$ cat src/rtl/addsub_pipe.sv
// Two-stage valid/ready add/subtract pipeline with a count of consumed result beats.
// Optional macro ADDSUB_SAT_EN clamps a subtract that underflows (A < B) to X = 0.
module addsub_pipe #(
  parameter int DATA_WIDTH = 4,
  parameter int CNT_WIDTH  = 16
) (
  input  logic                  clk,
  input  logic                  rst,
  input  logic                  in_valid,
  output logic                  in_ready,
  input  logic                  op,
  input  logic [DATA_WIDTH-1:0] A,
  input  logic [DATA_WIDTH-1:0] B,
  output logic                  out_valid,
  input  logic                  out_ready,
  output logic [DATA_WIDTH:0]   X,
  output logic                  borrow,
  output logic                  zero,
  output logic [CNT_WIDTH-1:0]  txn_count
);

  // Handshake: a beat moves across an interface on a rising edge where its
  // valid and ready are both 1; a producer holds its beat until that happens.
  logic                  s1_valid_q, s1_valid_d;
  logic                  s1_op_q, s1_op_d;
  logic [DATA_WIDTH-1:0] s1_a_q, s1_a_d;
  logic [DATA_WIDTH-1:0] s1_b_q, s1_b_d;
  logic                  out_valid_q, out_valid_d;
  logic [DATA_WIDTH:0]   x_q, x_d;
  logic                  borrow_q, borrow_d;
  logic                  zero_q, zero_d;
  logic [CNT_WIDTH-1:0]  txn_count_q, txn_count_d;

  logic                  s2_adv;
  logic                  in_ready_int;
  logic [DATA_WIDTH:0]   sum;
  logic [DATA_WIDTH:0]   diff;
  logic [DATA_WIDTH:0]   x_next;
  logic                  borrow_next;

  always_comb begin
    s2_adv       = !out_valid_q || out_ready;
    in_ready_int = !rst && (!s1_valid_q || s2_adv);

    sum         = {1'b0, s1_a_q} + {1'b0, s1_b_q};
    diff        = {1'b0, s1_a_q} - {1'b0, s1_b_q};
    borrow_next = s1_op_q && (s1_a_q < s1_b_q);
    x_next      = s1_op_q ? diff : sum;
`ifdef ADDSUB_SAT_EN
    if (borrow_next) begin
      x_next = '0;
    end
`endif

    s1_valid_d  = s1_valid_q;
    s1_op_d     = s1_op_q;
    s1_a_d      = s1_a_q;
    s1_b_d      = s1_b_q;
    out_valid_d = out_valid_q;
    x_d         = x_q;
    borrow_d    = borrow_q;
    zero_d      = zero_q;
    txn_count_d = txn_count_q;

    // Result fields only change when a new beat lands, so they stay stable under stall.
    if (s2_adv) begin
      out_valid_d = s1_valid_q;
      if (s1_valid_q) begin
        x_d      = x_next;
        borrow_d = borrow_next;
        zero_d   = (x_next == '0);
      end
    end

    if (in_ready_int) begin
      s1_valid_d = in_valid;
      if (in_valid) begin
        s1_op_d = op;
        s1_a_d  = A;
        s1_b_d  = B;
      end
    end

    if (out_valid_q && out_ready) begin
      txn_count_d = txn_count_q + CNT_WIDTH'(1);
    end
  end

  always_ff @(posedge clk) begin
    if (rst) begin
      s1_valid_q  <= 1'b0;
      s1_op_q     <= 1'b0;
      s1_a_q      <= '0;
      s1_b_q      <= '0;
      out_valid_q <= 1'b0;
      x_q         <= '0;
      borrow_q    <= 1'b0;
      zero_q      <= 1'b0;
      txn_count_q <= '0;
    end else begin
      s1_valid_q  <= s1_valid_d;
      s1_op_q     <= s1_op_d;
      s1_a_q      <= s1_a_d;
      s1_b_q      <= s1_b_d;
      out_valid_q <= out_valid_d;
      x_q         <= x_d;
      borrow_q    <= borrow_d;
      zero_q      <= zero_d;
      txn_count_q <= txn_count_d;
    end
  end

  assign in_ready  = in_ready_int;
  assign out_valid = out_valid_q;
  assign X         = x_q;
  assign borrow    = borrow_q;
  assign zero      = zero_q;
  assign txn_count = txn_count_q;

endmodule

$ cat config.mk
export PLATFORM = ihp-sg13g2
export DESIGN_NAME = addsub_pipe
export DESIGN_NICKNAME = d
export VERILOG_FILES = /design/src/rtl/addsub_pipe.sv
export SDC_FILE = /design/constraint.sdc
export NUM_CORES = 1
export LEC_CHECK = 0
export ABC_CLOCK_PERIOD_IN_PS = 1900
export BUFFER_PORTS_ARGS = -buffer_cell sg13g2_buf_2
export CORE_MARGIN = 24
export CORE_UTILIZATION = 55
export DETAILED_ROUTE_END_ITERATION = 8
export GPL_TIMING_DRIVEN = 0
export HOLD_SLACK_MARGIN = 0.03
export PLACE_DENSITY_LB_ADDON = 0.05
export SYNTH_ARGS = -nofsm -noshare
export SYNTH_HDL_FRONTEND = slang
export SYNTH_SLANG_ARGS = --single-unit
$ cat constraint.sdc
create_clock -name clk -period 1.9 [get_ports clk]
set_input_delay 0.095 -clock clk [delete_from_list [all_inputs] [get_ports clk]]
set_output_delay 0.095 -clock clk [all_outputs]
set_load 0.01 [all_outputs]
==> run metrics <==
Mapped Avg Cell Area=16.9 um2; pre-CTS setup slack=between 0.5 and 0.6 ns; placed inst area=3860 um2; internal power=0.00124 W; clock skew=roughly 0.0055 ns; routed vias=1433; post-synthesis mux area share=under 10%; clock network fraction of total power=between 20% and 30%; Slew @ Worst Pin=0.219 ns; final worst setup slack=0.552 ns; 1st-iter DRT viols=94; Placer Congestion=0.510; WS Path Type=reg -> reg; xor and xnor area share after synthesis=around a tenth; fin crit period=1.35 ns; Hold Path Stages=2; ANT cells=0; worst r2r src=s1_a_q[1]; Worst EP required=2.00 ns; R2R Path End=zero; Simple-Gate Fraction of Synth Area=23.8%; Hold EP=s1_a_q[0]; Detail Route Metal4 WL=~75 um; Final Cycle Share=71.0%; detailed placement HPWL=4420 um; Die H=125 um; Max Slew Vio Count=0; Max-Cap Viols=0; ys flop type=dfrbpq_1; largest net degree at the start of global routing=9; post-route setup TNS=0 ns; global-route usage over all layers=5.16%; # H-tree levels=3; post-route ant nets=0; vias in the first global route=1452; combinational power share=approximately 8.7%; power density cells=369 nW/um2; outcome=completed; Synth area leaders=dfrbpq_1 (51%), nor2_1 (7.4%), xor2_1 (6.3%), mux2_1 (5.0%), nand2_1 (3.6%); IO Port Bufs=37; drt pass-1 iters=4; core area=approximately 5500 um2; CTS sink count=34; Peak supply drop=0.00163 V; post-CTS sizing=0; most frequent cell after synthesis=dfrbpq_1; Metal2 wire length=3310 um; CP Max Fanout=8; start point of the worst hold path=A[0]; Seq/Total Area, Yosys=51.4%; # rows=19; cell taking the most area after synthesis=dfrbpq_1; clk slew on worst S/H paths=0.04 ns; first-pass GRT wire length=roughly 8900 um; Synth top area share=51.4%; Clock Path Buffers=2; Slew Limit Headroom=between 90% and 100%; Reg2Reg Depth=8; FF-to-FF setup slack=0.55 ns; Flop pwr share=67.9%; Metal3 WL post-DR=2150 um; Cells after Synth=between 150 and 200; CTS root buffer=buf_4; vias per cell=5.05; DIE WIDTH=about 120 um; Cell Area, Synth=3240 um2; tap cell count=0; initial antenna violation count=0; highest metal used=Metal5; largest family of logic cells by synthesized area=simple AND/OR/NAND/NOR gates; unrepaired setup endpoints after global routing=false; Die Area=~16000 um2; Setup Viol. Count Final=0; Sw Pwr=about 0.00025 W; library cells used by synthesis=27; Arrival @ worst endpoint=between 1 and 1.5 ns; synthesis-stage register bit count=34; Layout area overhead=24.6%; leakage=108 nW; class of the worst hold path=in -> reg; drt wl/cell=19.5 um; total CTS buffers=9; I/O pin count=38; Yosys warnings=1; max-fanout violation count=0; Overflow after GRT=0; Compound-Gate Fraction of Synth Area=6.94%; Setup crit end kind=register; most frequent cells after synthesis=dfrbpq_1 (34), nor2_1 (33), nand2_1 (16); Nets=293; Critical Path Source Type=register; Post-route DRC=0; maximum clock rate=0.742 GHz; share of cells above drive strength 1=between 15 and 20%; WL final=5540 um; Worst-Skew Late Latency=0.22 ns; Starting Density=59.1%; sw frac=16.6%; Finished Cell Area=4040 um2; CTS tree=done; Final Hold Vio Count=0
==> layout by cell type (no fill, tap or decap) <==
cell,Yosys,layout
a21oi_1,8,8
a221oi_1,2,2
a22oi_1,3,3
and2_1,3,3
and3_1,1,1
and4_1,2,2
and4_2,1,1
buf_1,4,10
buf_2,2,39
buf_4,0,9
buf_8,1,1
dfrbpq_1,34,34
dlygate4sd3_1,0,1
inv_1,6,12
mux2_1,9,9
nand2_1,16,16
nand2b_1,6,6
nand3_1,9,9
nand3b_1,1,1
nand4_1,1,1
nor2_1,33,33
nor2b_1,12,12
nor3_1,3,3
o21ai_1,10,10
or2_1,2,2
or4_1,1,1
tiehi,1,34
xnor2_1,7,7
xor2_1,14,14
==> metal layers <==
layer / GRT usage (%) / up-vias
Metal1: - / 811
Metal2: 13.9 / 610
Metal3: 7.45 / 10
Metal4: 0 / 2
Metal5: 0 / -
==> power groups by stage <==
stage | Combinational [W] | Clock (W) | Sequential [W]
floorplan | 0.0000874 | 0 | 0.00102
global placement | 0.000121 | 0 | 0.00102
detailed placement | 0.000127 | 0 | 0.00102
CTS | 0.000127 | 0.000361 | 0.00101
global route | 0.000146 | 0.000396 | 0.00101
finish | 0.000129 | 0.000348 | 0.00101
==> state kept, by name, indices dropped and copies added (netlist names) <==
register    count
X               5
borrow          1
out_valid       1
s1_a_q          4
s1_b_q          4
s1_op_q         1
s1_valid_q      1
txn_count      16
zero            1
==> through the flow <==
step	std cells	utilization, %	power, W	hold WS [ns]
global route	284	73.7	0.00155	0.0359
floorplan	225	-	0.00111	0.190
global placement	262	69.6	0.00114	0.270
detailed placement	268	70.4	0.00115	0.271
finish	284	73.7	0.00149	0.0646
CTS	283	73.4	0.00150	0.0303
==> worst max-delay path: stages, from the launching register on <==
cell and delay (ns):
dfrbpq_1 0.18, buf_2 0.07, buf_1 0.15, nand2b_1 0.11, a21oi_1 0.10, o21ai_1 0.18, a221oi_1 0.13, or4_1 0.22
o21ai_1 0.08
==> layout make-up <==
cell class | instances | area [um2]
buffer | 7 | 70.8
clock buffer | 9 | 131
clock inverter | 6 | 32.7
fill | 263 | 1440
inverter | 6 | 32.7
multi-input combinational | 144 | 1460
sequential | 34 | 1670
tie | 34 | 247
timing repair buffer | 44 | 396
==> what timing repair did <==
item / 4_1_cts / 5_1_grt
setup buffers: 0 / 0
hold buffers: 0 / 1
setup endpoints to repair: 0 / 0
hold endpoints to repair: 0 / 1
==> kinds of logic after synthesis <==
family                 count (synthesis)
AO/OA/AOI/OAI                         23
XOR/XNOR                              21
buffers and inverters                 13
flip-flops                            34
multiplexers                           9
other                                  1
AND/OR/NAND/NOR                       91
==> worst max-delay path by stage <==
stage	start	to	slack (ns)	cells after the start
after floorplan	txn_count[0]	txn_count[12]	0.66	7
after detailed placement	s1_a_q[1]	zero	0.59	8
final	s1_a_q[1]	zero	0.55	8
after global placement	txn_count[0]	txn_count[12]	0.62	7
after global routing	s1_a_q[1]	zero	0.45	8
after CTS	txn_count[0]	txn_count[12]	0.57	7
Power figures use the tool's default switching activity.
